## src/rtl/ahb_sdram_wbuf.sv

```systemverilog
`default_nettype none
// ----------------------------------------------------------------------------
// ahb_sdram_wbuf : AHB-Lite slave front-end with posted-write FIFO for SDRAM
// Revision 1.0
// ----------------------------------------------------------------------------
module ahb_sdram_wbuf #(
   parameter int DATA_W     = 32,
   parameter int ADDR_W     = 32,
   parameter int WBUF_DEPTH = 4,
   parameter int CNT_W      = $clog2(WBUF_DEPTH) + 1
) (
   input  logic                  clk,
   input  logic                  rst,
   input  logic                  hsel,
   input  logic [ADDR_W-1:0]     haddr,
   input  logic                  hwrite,
   input  logic [1:0]            htrans,
   input  logic [2:0]            hsize,
   input  logic [DATA_W-1:0]     hwdata,
   input  logic                  hready,
   output logic [DATA_W-1:0]     hrdata,
   output logic                  hreadyout,
   output logic                  hresp,
   output logic                  req_valid,
   input  logic                  req_ready,
   output logic                  req_we,
   output logic [ADDR_W-1:0]     req_addr,
   output logic [DATA_W-1:0]     req_wdata,
   output logic [DATA_W/8-1:0]   req_be,
   input  logic                  rd_valid,
   input  logic [DATA_W-1:0]     rd_data,
   output logic [CNT_W-1:0]      wbuf_count
);

   localparam int NB    = DATA_W / 8;
   localparam int OFF_W = $clog2(NB);
   localparam int PTR_W = $clog2(WBUF_DEPTH);

   typedef enum logic [2:0] {
      S_IDLE, S_WDATA, S_RD_DRAIN, S_RD_REQ, S_RD_WAIT, S_ERR1, S_ERR2
   } state_t;

   state_t              state_q;
   logic [ADDR_W-1:0]   addr_q;
   logic [NB-1:0]       be_q;
   logic                hready_q;
   logic                hresp_q;
   logic [DATA_W-1:0]   hrdata_q;
   logic [PTR_W-1:0]    wptr_q;
   logic [PTR_W-1:0]    rptr_q;
   logic [CNT_W-1:0]    count_q;
   logic [ADDR_W-1:0]   fifo_addr_q [WBUF_DEPTH];
   logic [NB-1:0]       fifo_be_q   [WBUF_DEPTH];
   logic [DATA_W-1:0]   fifo_data_q [WBUF_DEPTH];

   logic                w_accept, w_legal, w_wr_req, w_pop, w_push_ok, w_push, w_slot;
   logic [NB-1:0]       w_be;
   logic [ADDR_W-1:0]   w_addr_al;

   assign w_accept  = hsel & hready & htrans[1];
   assign w_addr_al = {haddr[ADDR_W-1:OFF_W], {OFF_W{1'b0}}};

   always_comb begin
      w_legal = (hsize <= 3'(OFF_W));
      w_be    = '0;
      for (int i = 0; i < OFF_W; i++)
         if (i < int'(hsize) && haddr[i]) w_legal = 1'b0;
      for (int i = 0; i < NB; i++)
         if (i >= int'(haddr[OFF_W-1:0]) && i < int'(haddr[OFF_W-1:0]) + (1 << hsize))
            w_be[i] = 1'b1;
   end

   // Writes drain whenever the read path does not own the request port.
   assign w_wr_req  = (count_q != '0) && (state_q != S_RD_REQ) && (state_q != S_RD_WAIT);
   assign w_pop     = w_wr_req & req_ready;
   assign w_push_ok = (count_q < CNT_W'(WBUF_DEPTH)) | w_pop;
   assign w_push    = (state_q == S_WDATA) & w_push_ok;
   assign w_slot    = (state_q == S_IDLE) | (state_q == S_ERR2) | w_push;

   assign hreadyout  = (state_q == S_WDATA) ? w_push_ok : hready_q;
   assign hresp      = hresp_q;
   assign hrdata     = hrdata_q;
   assign req_valid  = w_wr_req | (state_q == S_RD_REQ);
   assign req_we     = w_wr_req;
   assign wbuf_count = count_q;

   always_comb begin
      req_addr  = '0;
      req_wdata = '0;
      req_be    = '0;
      if (w_wr_req) begin
         req_addr  = fifo_addr_q[rptr_q];
         req_wdata = fifo_data_q[rptr_q];
         req_be    = fifo_be_q[rptr_q];
      end else if (state_q == S_RD_REQ) begin
         req_addr  = addr_q;
         req_be    = be_q;
      end
   end

   always_ff @(posedge clk) begin
      if (w_push) begin
         fifo_addr_q[wptr_q] <= addr_q;
         fifo_be_q[wptr_q]   <= be_q;
         fifo_data_q[wptr_q] <= hwdata;
      end
   end

   always_ff @(posedge clk) begin
      if (rst) begin
         state_q  <= S_IDLE;
         addr_q   <= '0;
         be_q     <= '0;
         hready_q <= 1'b1;
         hresp_q  <= 1'b0;
         hrdata_q <= '0;
         wptr_q   <= '0;
         rptr_q   <= '0;
         count_q  <= '0;
      end else begin
         if (w_push) wptr_q <= wptr_q + 1'b1;
         if (w_pop)  rptr_q <= rptr_q + 1'b1;
         case ({w_push, w_pop})
            2'b10:   count_q <= count_q + 1'b1;
            2'b01:   count_q <= count_q - 1'b1;
            default: count_q <= count_q;
         endcase

         if (w_slot & w_accept) begin
            addr_q <= w_addr_al;
            be_q   <= w_be;
         end

         if (w_slot) begin
            if (!w_accept) begin
               state_q  <= S_IDLE;
               hready_q <= 1'b1;
               hresp_q  <= 1'b0;
            end else if (!w_legal) begin
               state_q  <= S_ERR1;
               hready_q <= 1'b0;
               hresp_q  <= 1'b1;
            end else if (hwrite) begin
               state_q  <= S_WDATA;
               hready_q <= 1'b1;
               hresp_q  <= 1'b0;
            end else begin
               state_q  <= S_RD_DRAIN;
               hready_q <= 1'b0;
               hresp_q  <= 1'b0;
            end
         end else begin
            case (state_q)
               S_RD_DRAIN: if (count_q == '0) state_q <= S_RD_REQ;
               S_RD_REQ:   if (req_ready) state_q <= S_RD_WAIT;
               S_RD_WAIT: begin
                  if (rd_valid) begin
                     hrdata_q <= rd_data;
                     hready_q <= 1'b1;
                     state_q  <= S_IDLE;
                  end
               end
               S_ERR1: begin
                  state_q  <= S_ERR2;
                  hready_q <= 1'b1;
               end
               default: state_q <= state_q;
            endcase
         end
      end
   end

endmodule
`default_nettype wire
```

## config.mk

```make
export PLATFORM = asap7
export DESIGN_NAME = ahb_sdram_wbuf
export DESIGN_NICKNAME = d
export VERILOG_FILES = /design/src/rtl/ahb_sdram_wbuf.sv
export SDC_FILE = /design/constraint.sdc
export NUM_CORES = 1
export LEC_CHECK = 0
export ABC_AREA = 1
export BUFFER_PORTS_ARGS = -buffer_cell BUFx4_ASAP7_75t_R
export CAP_MARGIN = 10
export CORE_MARGIN = 1
export CORE_UTILIZATION = 59
export CORNER = TC
export CTS_CLUSTER_SIZE = 14
export DETAILED_ROUTE_END_ITERATION = 7
export GPL_ROUTABILITY_DRIVEN = 1
export HOLD_SLACK_MARGIN = 2.0
export PLACE_DENSITY_LB_ADDON = 0.3
export RECOVER_POWER = 100
export SKIP_CTS_REPAIR_TIMING = 1
export SKIP_LAST_GASP = 1
export SLEW_MARGIN = 20
export SYNTH_ARGS = -nofsm -noshare
export SYNTH_HDL_FRONTEND = slang
export SYNTH_SLANG_ARGS = --single-unit
```

## constraint.sdc

```tcl
# times in ps, capacitances in fF
create_clock -name clk -period 380 [get_ports clk]
set_clock_uncertainty 20 [all_clocks]
set_input_delay 57 -clock clk [delete_from_list [all_inputs] [get_ports clk]]
set_output_delay 57 -clock clk [all_outputs]
set_load 2 [all_outputs]
```

After elaboration in Yosys (flattened, before gate mapping)
Memories as Yosys holds them, arrays and structs flattened. A register that Yosys moved wholly into a read port is not among the register bits.
Cells that the tools add are included.
{"block": "totals", "mem_bits_rw": 264, "output_inout_bits": 107, "reg_bits": 78, "elab_cells": 105, "in_bits": 108, "latch_bits": 0, "memories": 3, "romBits": 0}
{"block": "op_classes", "div_mod_pow": 0, "n_eq_ne": 13, "reduce_logical": 16, "bitwise": 10, "multipliers": 0, "n_lt_le_gt_ge": 11, "add_sub_neg": 5, "mux": 37, "shift": 1}
{"memory": "fifo_data_q", "depth": 4, "width": 32, "read_ports": 1, "rd_clocked_by_memory_dff": 1, "wr": 1, "line_no": "54", "source": "logic [DATA_W-1:0] fifo_data_q [WBUF_DEPTH];"}
{"memory": "fifo_addr_q", "depth": 4, "width": 30, "read_ports": 1, "rd_clocked_by_memory_dff": 1, "wr": 1, "line_no": "52", "source": "logic [ADDR_W-1:0] fifo_addr_q [WBUF_DEPTH];"}
{"memory": "fifo_be_q", "depth": 4, "width": 4, "read_ports": 1, "rd_clocked_by_memory_dff": 1, "wr": 1, "line_no": "53", "source": "logic [NB-1:0] fifo_be_q [WBUF_DEPTH];"}
{"op": "$mux 32", "n": 3}
{"op": "$lt 3x32->1 const A", "n": 2}
{"op": "$add 3x32->32", "n": 1}
{"op": "$lt 1x32->1 const A", "n": 1}
{"op": "$lt 2x32->1 const A", "n": 1}
{"op": "$shl 1x3->32 const A", "n": 1}
{"op": "$mux 3", "n": 6}
{"op": "$mux 1", "n": 16}
{"op": "$mux 2", "n": 7}
{"op": "$ne 3x3->1 const B", "n": 4}
{"op": "$pmux 3 s4", "n": 1}
{"op": "$eq 3x3->1 const B", "n": 3}
{"op": "$mux 4", "n": 2}
{"op": "$logic_and 1x1->1", "n": 7}
{"op": "$eq 3x2->1 const B", "n": 2}
{"op": "$logic_not 3->1", "n": 2}
{"op": "$lt 1x3->1 const A", "n": 2}
{"op": "$pmux 3 s2", "n": 1}
{"op": "$reduce_bool 3->1", "n": 2}
{"op": "$and 1x1->1", "n": 5}
{"op": "$reduce_bool 5->1", "n": 1}
{"op": "$add 2x1->2 const B", "n": 2}
{"op": "$ge 1x2->1 const A", "n": 2}
{"op": "$or 1x1->1", "n": 4}
{"op": "15 further kinds", "n": 15}

Longest topological paths before layout
Gate-level depths: netlist (run 1).
{"block": "depth", "word_depth": 9, "mapped_depth": 13, "mapped_depth_nobuf": 9}

Least setup slack after synthesis (run 1)
OpenSTA, ideal clock, no wires.
{"block": "synth_path", "path_type": "flip-flop to flip-flop", "from": "reg state_q[2]", "to": "mem fifo_data_q[0][10]", "period_less_slack_ps": 344.2, "arrival_ps": 303.0, "setup_slack_ps": 35.8, "n_path_buf": 3, "path_stages_with_launch": 13, "required_ps": 338.8, "setup_ps": 21.2, "cell_sequence": "DFFHQNx1 -> INVx2 -> NAND3x1 -> NAND3x2 -> OAI21x1 -> NAND2x2 -> INVx2 -> AND3x1 -> BUFx3 -> BUFx12f -> BUFx6f -> NAND2x1 -> OAI21x1"}
{"block": "synth_via", "elab_chain_cells": 8, "word_cells_on_any_way": 10, "classes_between": "3 x eq/ne; 2 x mux; 3 x bitwise; 2 x reduce/logical"}
{"element": "start, declared", "line_no": "43", "source": "state_t state_q;"}
{"element": "start signal, assigned", "line_no": "167", "source": "default: state_q <= state_q;"}
{"element": "$ne 3x2->1", "line_no": "74", "source": "assign w_wr_req = (count_q != '0) && (state_q != S_RD_REQ) && (state_q != S_RD_WAIT);"}
{"element": "$logic_and 1x1->1 (2 in a row)", "line_no": "74"}
{"element": "$and 1x1->1", "line_no": "75", "source": "assign w_pop = w_wr_req & req_ready;"}
{"element": "$or 1x1->1", "line_no": "76", "source": "assign w_push_ok = (count_q < CNT_W'(WBUF_DEPTH)) | w_pop;"}
{"element": "$and 1x1->1 (*)", "line_no": "77", "source": "assign w_push = (state_q == S_WDATA) & w_push_ok;"}
{"element": "$mux 1 (*)", "line_no": "102", "source": "if (w_push) begin"}
{"element": "$mux 1 (implied by the code) (*)", "line_no": "105", "source": "fifo_data_q[wptr_q] <= hwdata;"}
{"element": "end, declared", "line_no": "54"}
Every way passes the cells marked *; elsewhere a longest branch is shown, timed or not.

==> flow_summary_export.csv, run 1 <==
group,metric,value,unit
outcome,outcome,"complete, but fails checks",
outcome,violations,"setup timing",
grt,gr-usage-m2,25.7,%
synthesis,syn_area,235,um2
power,power,4.60,mW
critical_path,criticalPathCategory,"reg2out",
floorplan,die-area,482,um2
critical_path,rr_worst_depth,14,
floorplan,core_area,392,um2
timing,slew_viol_final,0,
clock_tree,clockBufferDepth,3,
grt,first_global_vias,14900,
synthesis,yosysTopAreaCellShare,42.7,%
clock_tree,path_clk_slew,15,ps
critical_path,path_buf_inv,2,
clock_tree,ctsRootBufferMaster,"BUFx4",
power,p_sw,1.47,mW
critical_path,reg2reg_slack,-14,ps
power,p_seq_share,42.6,%
worst_hold_path,hold_path_startpoint,"rd_valid",
place,dpl.hpwl,2.96,mm
grt,grt_overflow_total,0,
routing,ant_nets,0,
clock_tree,clock_latency,103,ps
routing,vias,17500,
power,vdd_drop_max,4720,uV
place,gp_congestion,0.573,
timing,hold_viol_final,0,
timing,slew_headroom,50.9,%
routing,drtIter0Drc,317,
grt,grt_pass1_wl,7.13,mm
routing,vias_per_cell,6.92,
layout,final_nets,2468,
worst_hold_path,hold_class,"in2reg",
critical_path,cp-start-kind,"flip-flop",
clock_tree,cts_tree,"built",
synthesis,yosysTopAreaCell,"DFFHQNx1",
layout,antennaDiodeCount,0,
flow_run,drv_cap,0,
routing,route.m3.wl,2.56,mm
synthesis,synth_cell_types,30,
critical_path,cp.required,303,ps
timing,finalCritPeriodShare,120,%
floorplan,fp.dieH,21.9,um
critical_path,arrival,380,ps
timing,setup_viol,203,
grt,grt_usage,11.1,%
critical_path,cp-end-kind,"output port",
floorplan,dieWidth,21.9,um
critical_path,cp_slowest_stage_delay,80,ps
power,p_per_area,15700,nW/um2
clock_tree,htreeDepth,2,
power,clockPowerShare,18.4,%
floorplan,start_util,59.9,%
synthesis,yosysWarningCount,1,
worst_hold_path,min_to,"hready_q",
synthesis,synthCells,1851,
routing,wl_per_cell,2.02,um
routing,m2Wirelength,1.81,mm
power,internal_power,3.13,mW
critical_path,r2r-start,"state_q[1]",
timing,tightest_slew,157,ps
clock_tree,numCtsBuffers,42,
floorplan,design.portCount,215,
floorplan,rows,73,
grt,grt.busiest_layer,"M2",
grt,m3_usage,21.9,%
critical_path,cp_max_fo,133,
layout,drive_gt1_share,40.0,%
routing,first_pass_iters,4,
layout,syn2layout_area_growth,25.0,%
synthesis,synth_area_leaders,"DFFHQNx1 43%, NAND2x1 9.1%, OA21x2 8.9%",
critical_path,crit_chain,"BUFx24, AO21x1, AO32x1, BUFx4",
layout,final_core_util,74.9,%
timing,finalWorstSetupSlack,-76.8,ps
power,comb_power_share,38.9,%
critical_path,critPathSlowestCell,"DFFHQNx3",
timing,rsz0062_at_grt,"yes",
critical_path,critPathTopFamily,"flip-flops",
synthesis,seq_area_frac_synth,42.7,%
synthesis,avgSynthCellArea,0.127,um2
clock_tree,cts.sinks,344,
power,switching_share,32.0,%
critical_path,reg2reg_to,"fifo_addr_q[1][9]",
worst_hold_path,worstHoldPathCells,6,
synthesis,ys_ff_latch,344,
place,port_buffers,211,
power,power_leakage,308,nW
timing,layout_min_cycle_time,457,ps
timing,fmax,2190,MHz
routing,drt-total-wl,5.13,mm
routing,dr_wl_m4,586,um
grt,use_m4,3.26,%
grt,grt_max_degree,134,
routing,drc_errors,0,
[metrics by stage]
stage	setup TNS, ps	instance area (um2)	setup slack (ps)	hold WS, ps	instances
floorplan	0	235	35.8	30.1	1852
global placement	0	255	5.63	31.2	2136
detailed placement	-0.481	255	-0.310	31.8	2136
CTS	-5295	265	-85.4	-43.1	2206
global route	-8174	293	-90.7	3.26	2532
finish	-4472	293	-76.8	10.6	2532
[state kept, by name, indices dropped and copies added, names as in the netlist, 2 cells and up, named ones only]
signal and cells:
wptr_q 2, fifo_addr_q 120, addr_q 30, fifo_be_q 16, fifo_data_q 128, state_q 3
wbuf_count 3, rptr_q 2, be_q 4, hrdata 32
[worst max-delay path by stage]
stage / to / slack [ps] / cells after the start
5_1_grt: req_addr[15] / -91 / 4
6_report: req_addr[20] / -77 / 4
3_5_place_dp: fifo_data_q[1][9] / -0.3 / 10
2_1_floorplan: fifo_data_q[0][10] / 36 / 12
4_1_cts: req_wdata[29] / -85 / 7
3_3_place_gp: fifo_addr_q[1][26] / 6 / 10
[cells in the final DEF (no fill, tap or decap), types with 5 or more instances in the layout]
cell and n:
BUFx4 214, AO21x2 10, BUFx3 35, AND2x2 8, DFFHQNx1 340, AOI21x1 69, OR3x1 5, BUFx2 306
AO21x1 197, BUFx12f 14, INVx3 5, BUFx6f 34, NAND2x1 241, NOR2x1 80, OAI21x1 174, INVx1 280
INVx2 5, AO32x1 34, BUFx10 5, BUFx4f 16, BUFx8 39, AND3x1 7, OA211x2 33, OA21x2 204
[synthesized netlist by cell type]
master,count
OR3x1,5
TIELOx1,1
OR2x2,4
OAI21x1,174
AO21x2,10
BUFx6f,24
NOR2x1,80
BUFx4f,5
NAND3x2,1
BUFx12f,10
BUFx3,25
BUFx2,70
AOI21x1,69
NAND2x2,1
BUFx4,1
NOR2x2,2
NAND3x1,4
OA21x2,204
INVx2,4
AO21x1,197
BUFx5,1
INVx3,1
INVx1,285
NAND2x1,244
AND2x2,8
OA211x2,33
DFFHQNx1,344
AO32x1,34
XOR2x2,1
AND3x1,9
[power groups by stage]
stage	combinational (mW)	sequential, mW	clock, mW
2_1_floorplan	1.29	1.97	0
3_3_place_gp	1.58	1.99	0
3_5_place_dp	1.61	2.00	0
4_1_cts	1.61	1.96	0.853
5_1_grt	1.88	1.98	0.888
6_report	1.79	1.96	0.848
[layout make-up]
type	count	area [um2]
multi-input combinational	1080	108
sequential	344	100
fill	1784	98.2
timing repair buffer	600	57.7
inverter	290	12.9
clock buffer	68	9.77
tap	146	4.26
clock inverter	2	0.146
tie	2	0.0875
[tightest hold or removal path: stages]
cell     delay [ps]
BUFx2            15
BUFx4            25
NOR2x1           15
AOI21x1          13
OAI21x1           9
NAND3x1           9
[cell families after synthesis]
| group | count (synthesis) | share of synthesized area [%] |
|---|---|---|
| xor gates and xnor gates | 1 | 0.0683 |
| and+or+nand+nor | 358 | 13.6 |
| DFF | 344 | 42.7 |
| other | 1 | 0.0186 |
| AOI/OAI and AO/OA | 721 | 32.1 |
| buffers and inverters | 426 | 11.5 |
[per-layer routing]
| layer | vias to the layer above | share of wire, % |
|---|---|---|
| M4 | 178 | 11 |
| M7 | - | 0.16 |
| M1 | 7005 | - |
| M2 | 9256 | 35 |
| M3 | 1091 | 50 |
| M5 | 2 | 3.2 |
| M6 | 2 | 0 |
(Power assumes the default switching activity.)
==> inputs of run 2 (changes only) <==
--- a/config.mk
+++ b/config.mk
@@ -8,10 +8,10 @@
 export ABC_AREA = 1
 export BUFFER_PORTS_ARGS = -buffer_cell BUFx4_ASAP7_75t_R
 export CAP_MARGIN = 10
-export CORE_MARGIN = 1
+export CORE_MARGIN = 0.75
 export CORE_UTILIZATION = 59
 export CORNER = TC
-export CTS_CLUSTER_SIZE = 14
+export CTS_BUF_LIST = BUFx16f_ASAP7_75t_R
 export DETAILED_ROUTE_END_ITERATION = 7
 export GPL_ROUTABILITY_DRIVEN = 1
 export HOLD_SLACK_MARGIN = 2.0
==> run 2 against run 1 <==
Effect of this change: the flow still finishes with violations (setup timing); combinational power rose by 3%; critical path depth up 1; sequential share of layout area rose by 1.6 points; register-to-register slack better by 10 ps; design area down 4.5%; worst setup slack better by 50 ps; non-clock buffer count decreased by 199; routed wire length shrank 2.8%; largest power group unchanged; highest routed layer is now M5.
==> flow_summary_export.csv, run 2 (synthesis results as in run 1) <==
group,metric,value,unit
clock_tree,ctsRootBufferMaster,"BUFx16f",
clock_tree,cts.sinks,344,
routing,first_pass_iters,4,
outcome,violations,"setup timing",
clock_tree,clockBufferDepth,3,
grt,grt_pass1_wl,6.84,mm
routing,vias_per_cell,7.30,
routing,ant_nets,0,
timing,fin_hold_ws,8.15,ps
floorplan,core_area,393,um2
layout,largest_reg_flops,128,
clock_tree,clock_latency,73,ps
timing,finalCritPeriodShare,107,%
layout,instances_no_fill,2296,
timing,finalWorstSetupSlack,-27.0,ps
critical_path,rr_worst_depth,12,
place,port_buffers,211,
timing,slew_headroom,59.2,%
place,place_inst,2115,
floorplan,die-area,460,um2
floorplan,dieWidth,21.4,um
routing,drtIter0Drc,298,
power,power_leakage,302,nW
layout,final_nets,2248,
routing,wl_per_cell,2.17,um
critical_path,r2r-start,"state_q[1]",
timing,fmax,2460,MHz
floorplan,design.portCount,215,
critical_path,arrival,330,ps
clock_tree,numCtsBuffers,19,
critical_path,criticalPathCategory,"reg2out",
timing,layout_min_cycle_time,407,ps
worst_hold_path,hold_class,"in2reg",
floorplan,start_util,59.8,%
place,gp_congestion,0.571,
layout,final_area,280,um2
critical_path,reg2reg_slack,-4,ps
critical_path,cp-end-kind,"output port",
critical_path,cp_max_fo,53,
timing,finalSetupTns,-1280,ps
routing,vias,16800,
grt,grt_usage,10.9,%
place,dpl.hpwl,2.80,mm
layout,registers.top_by_ff_count,"fifo_data_q",
timing,tightest_slew,130,ps
timing,slew_viol_final,0,
worst_hold_path,worstHoldPathCells,4,
floorplan,rows,73,
grt,first_global_vias,14800,
grt,grt_max_degree,167,
grt,grt_overflow_total,0,
floorplan,fp.dieH,21.4,um
clock_tree,htreeDepth,1,
layout,syn2layout_area_growth,19.4,%
layout,layout_commonest_cell,"DFFHQNx1",
routing,drc_errors,0,
flow_run,drv_cap,0,
worst_hold_path,min_to,"fifo_data_q[0][8]",
timing,hold_viol_final,0,
layout,drive_gt1_share,33.7,%
clock_tree,path_clk_slew,18,ps
power,vdd_drop_max,5720,uV
critical_path,reg2reg_to,"be_q[1]",
critical_path,cp-start-kind,"flip-flop",
timing,rsz0062_at_grt,"yes",
clock_tree,cts_tree,"built",
worst_hold_path,hold_path_startpoint,"hwdata[8]",
routing,drt-total-wl,4.98,mm
critical_path,cp.required,303,ps
power,p_per_area,16200,nW/um2
layout,layout_common_cells,"340 x DFFHQNx1, 287 x INVx1, 232 x NAND2x1",
layout,antennaDiodeCount,0,
outcome,outcome,"complete, but fails checks",
place,placed_cell_area,253,um2
timing,setup_viol,79,
-- run 2: changes by cell type in the layout (fill, tap and decap cells not counted), moves of 6 or more --
cell     previous run  this run
BUFx16f             2        33
BUFx2             306        95
BUFx3              35        24
BUFx4             214       200
BUFx6f             34        28
BUFx8              39         4
INVx1             280       287
NAND2x1           241       232
NAND2x2             4        13
-- run 2: worst max path at each step --
stage	from	to	slack (ps)	cells after the start
2_1_floorplan	state_q[2]	fifo_data_q[0][10]	36	12
3_3_place_gp	state_q[1]	fifo_addr_q[2][15]	7	9
3_5_place_dp	state_q[1]	fifo_addr_q[2][14]	0.9	9
4_1_cts	state_q[1]	req_addr[18]	-52	7
5_1_grt	flip-flop	req_addr[18]	-45	5
6_report	flip-flop	req_wdata[8]	-27	5
-- run 2: routing by layer --
| metal | GRT usage [%] | share of wire (%) | routed length [um] | vias to the layer above |
|---|---|---|---|---|
| M1 | - | - | - | 6549 |
| M2 | 25.6 | 35 | 1770 | 9036 |
| M3 | 22.7 | 49 | 2470 | 1024 |
| M4 | 2.77 | 12 | 608 | 161 |
| M5 | 2.02 | 2.8 | 138 | 0 |
| M6 | 0 | 0 | 0 | 0 |
| M7 | 0 | 0 | 0 | - |
-- run 2: cell type report --
cell class                 count  area [um2]
fill                        1860         113
multi-input combinational   1080         109
sequential                   344         100
timing repair buffer         401        46.7
inverter                     290        12.9
clock buffer                  20        6.42
tap                          146        4.26
clock inverter                11       0.569
timing repair inverter         2       0.146
tie                            2      0.0875
-- run 2: worst max-delay path, stage by stage (launching register included) --
cell	delay, ps
DFFHQNx3	89
INVx6	22
BUFx24	36
OA21x2	39
OA21x2	24
BUFx4	27
-- run 2: power breakdown --
group          switching [mW]  internal (mW)  leakage [nW]
clock                   0.364          0.370          10.7
combinational           0.876          0.967           214
sequential              0.232           1.73          77.5
-- run 2: per-stage QoR --
stage	utilization (%)	setup WS (ps)	power, mW
final	71.4	-27.0	4.54
after global placement	64.3	7.21	3.58
after CTS	66.1	-51.8	4.31
after floorplan	-	35.8	3.26
after detailed placement	64.3	0.889	3.60
after global routing	71.4	-44.8	4.67
==> inputs of run 3 (changes only) <==
--- a/config.mk
+++ b/config.mk
@@ -15,7 +15,7 @@
 export DETAILED_ROUTE_END_ITERATION = 7
 export GPL_ROUTABILITY_DRIVEN = 1
 export HOLD_SLACK_MARGIN = 2.0
-export PLACE_DENSITY_LB_ADDON = 0.3
+export PLACE_DENSITY_LB_ADDON = 0.2
 export RECOVER_POWER = 100
 export SKIP_CTS_REPAIR_TIMING = 1
 export SKIP_LAST_GASP = 1
==> run 3 against run 2 <==
Effect of this change: the run still ends with setup timing unresolved; non-clock buffer count is 30 lower; critical path depth is 2 higher; final cell count is 1.2% lower; hold slack better by 0.62 ps; sequential share of layout area is 0.72 points higher; utilization is 1.4 points lower; sequential cell count stayed put; critical endpoint is now req_addr[21]; largest cell class unchanged; largest power group unchanged; highest routed layer unchanged.
==> flow_summary_export.csv, run 3 (synthesis results as in run 1) <==
group,metric,value,unit
critical_path,cp_max_fo,22,
clock_tree,numCtsBuffers,20,
timing,setup_viol,207,
grt,m3_usage,23.2,%
critical_path,reg2reg_to,"fifo_data_q[0][3]",
routing,vias_per_cell,7.12,
timing,rsz0062_at_grt,"yes",
grt,grt_pass1_wl,6.86,mm
floorplan,start_util,59.8,%
routing,wl_per_cell,2.03,um
routing,drc_errors,0,
layout,drive_gt1_share,32.4,%
critical_path,cp-end-kind,"output port",
timing,slew_viol_final,0,
power,p_per_area,16400,nW/um2
worst_hold_path,hold_path_startpoint,"haddr[24]",
timing,finalWorstSetupSlack,-21.6,ps
critical_path,cp.required,303,ps
floorplan,fp.dieH,21.4,um
clock_tree,cts.sinks,344,
place,gp_congestion,0.556,
floorplan,rows,73,
clock_tree,clockBufferDepth,3,
flow_run,drv_cap,0,
critical_path,crit_path_start,"state_q[0]",
critical_path,r2r-start,"state_q[0]",
place,dpl.hpwl,2.82,mm
timing,fmax,2490,MHz
timing,layout_min_cycle_time,402,ps
grt,gr-usage-m2,25.6,%
power,vdd_drop_max,5920,uV
worst_hold_path,worstHoldPathCells,4,
critical_path,arrival,325,ps
worst_hold_path,hold_class,"in2reg",
floorplan,die-area,460,um2
timing,slew_headroom,62.2,%
timing,fin_hold_ws,8.77,ps
grt,grt_overflow_total,0,
grt,use_m4,2.91,%
layout,largest_reg_flops,128,
power,power_leakage,287,nW
critical_path,rr_worst_depth,13,
grt,grt.busiest_layer,"M2",
grt,first_global_vias,14700,
layout,final_core_util,70.0,%
critical_path,reg2reg_slack,-13,ps
floorplan,dieWidth,21.4,um
outcome,outcome,"complete, but fails checks",
critical_path,cp-start-kind,"flip-flop",
timing,finalCritPeriodShare,106,%
routing,first_pass_iters,4,
layout,syn2layout_area_growth,17.1,%
layout,final_area,275,um2
place,pre_cts_slack,2.18,ps
critical_path,criticalPathCategory,"reg2out",
floorplan,core_area,393,um2
routing,vias,16100,
clock_tree,path_clk_slew,17,ps
routing,drtIter0Drc,306,
grt,grt_max_degree,100,
routing,drt-total-wl,4.61,mm
layout,antennaDiodeCount,0,
place,placed_cell_area,253,um2
place,port_buffers,211,
clock_tree,cts_tree,"built",
layout,registers.top_by_ff_count,"fifo_data_q",
grt,grt_usage,11.1,%
layout,layout_common_cells,"339 x DFFHQNx1, 284 x INVx1, 242 x NAND2x1",
clock_tree,ctsRootBufferMaster,"BUFx16f",
layout,layout_commonest_cell,"DFFHQNx1",
floorplan,design.portCount,215,
timing,tightest_slew,121,ps
layout,final_nets,2217,
worst_hold_path,min_to,"addr_q[24]",
clock_tree,htreeDepth,1,
outcome,violations,"setup timing",
clock_tree,clock_latency,73,ps
routing,ant_nets,0,
timing,hold_viol_final,0,
==> run 3: where the power goes <==
| group | internal [mW] | switching [mW] | total [mW] |
|---|---|---|---|
| Sequential | 1.73 | 0.229 | 1.96 |
| Combinational | 0.869 | 0.826 | 1.70 |
| Clock | 0.462 | 0.389 | 0.851 |
| Total | 3.06 | 1.44 | 4.50 |
==> run 3: worst max path at each step <==
stage	to	slack [ps]
2_1_floorplan	fifo_data_q[0][10]	36
3_3_place_gp	fifo_data_q[1][27]	8
3_5_place_dp	fifo_data_q[1][30]	2
4_1_cts	req_addr[28]	-58
5_1_grt	req_addr[15]	-28
6_report	req_addr[21]	-22
==> run 3: worst max-delay path: stages, from the launching register on <==
cell	delay (ps)
DFFHQNx2	70
INVx2	20
NAND3x2	18
NAND3x2	23
INVx4	16
BUFx12f	25
AO32x1	37
BUFx4	30
==> run 3: area by class of cell <==
cell class                      count  area (um2)
Multi-Input combinational cell   1080         108
Sequential cell                   344         100
Clock buffer                       25        8.02
Inverter                          290        12.9
Clock inverter                     11       0.904
Tap cell                          146        4.26
Tie cell                            2      0.0875
Timing Repair Buffer              371        40.2
Fill cell                        1977         118
==> run 3: metrics by stage <==
| step | power [mW] | TNS, ps | std cells |
|---|---|---|---|
| after detailed placement | 3.59 | 0 | 2116 |
| after CTS | 4.42 | -3441 | 2152 |
| after global routing | 4.64 | -4139 | 2269 |
| final | 4.50 | -1525 | 2269 |
| after global placement | 3.57 | 0 | 2116 |
| after floorplan | 3.26 | 0 | 1852 |
==> run 3: per-layer routing <==
layer  vias to the layer above  wire, um
M7                           -         0
M6                           0         0
M5                           0       137
M4                         155       455
M3                         875      2280
M2                        8629      1730
M1                        6490         -
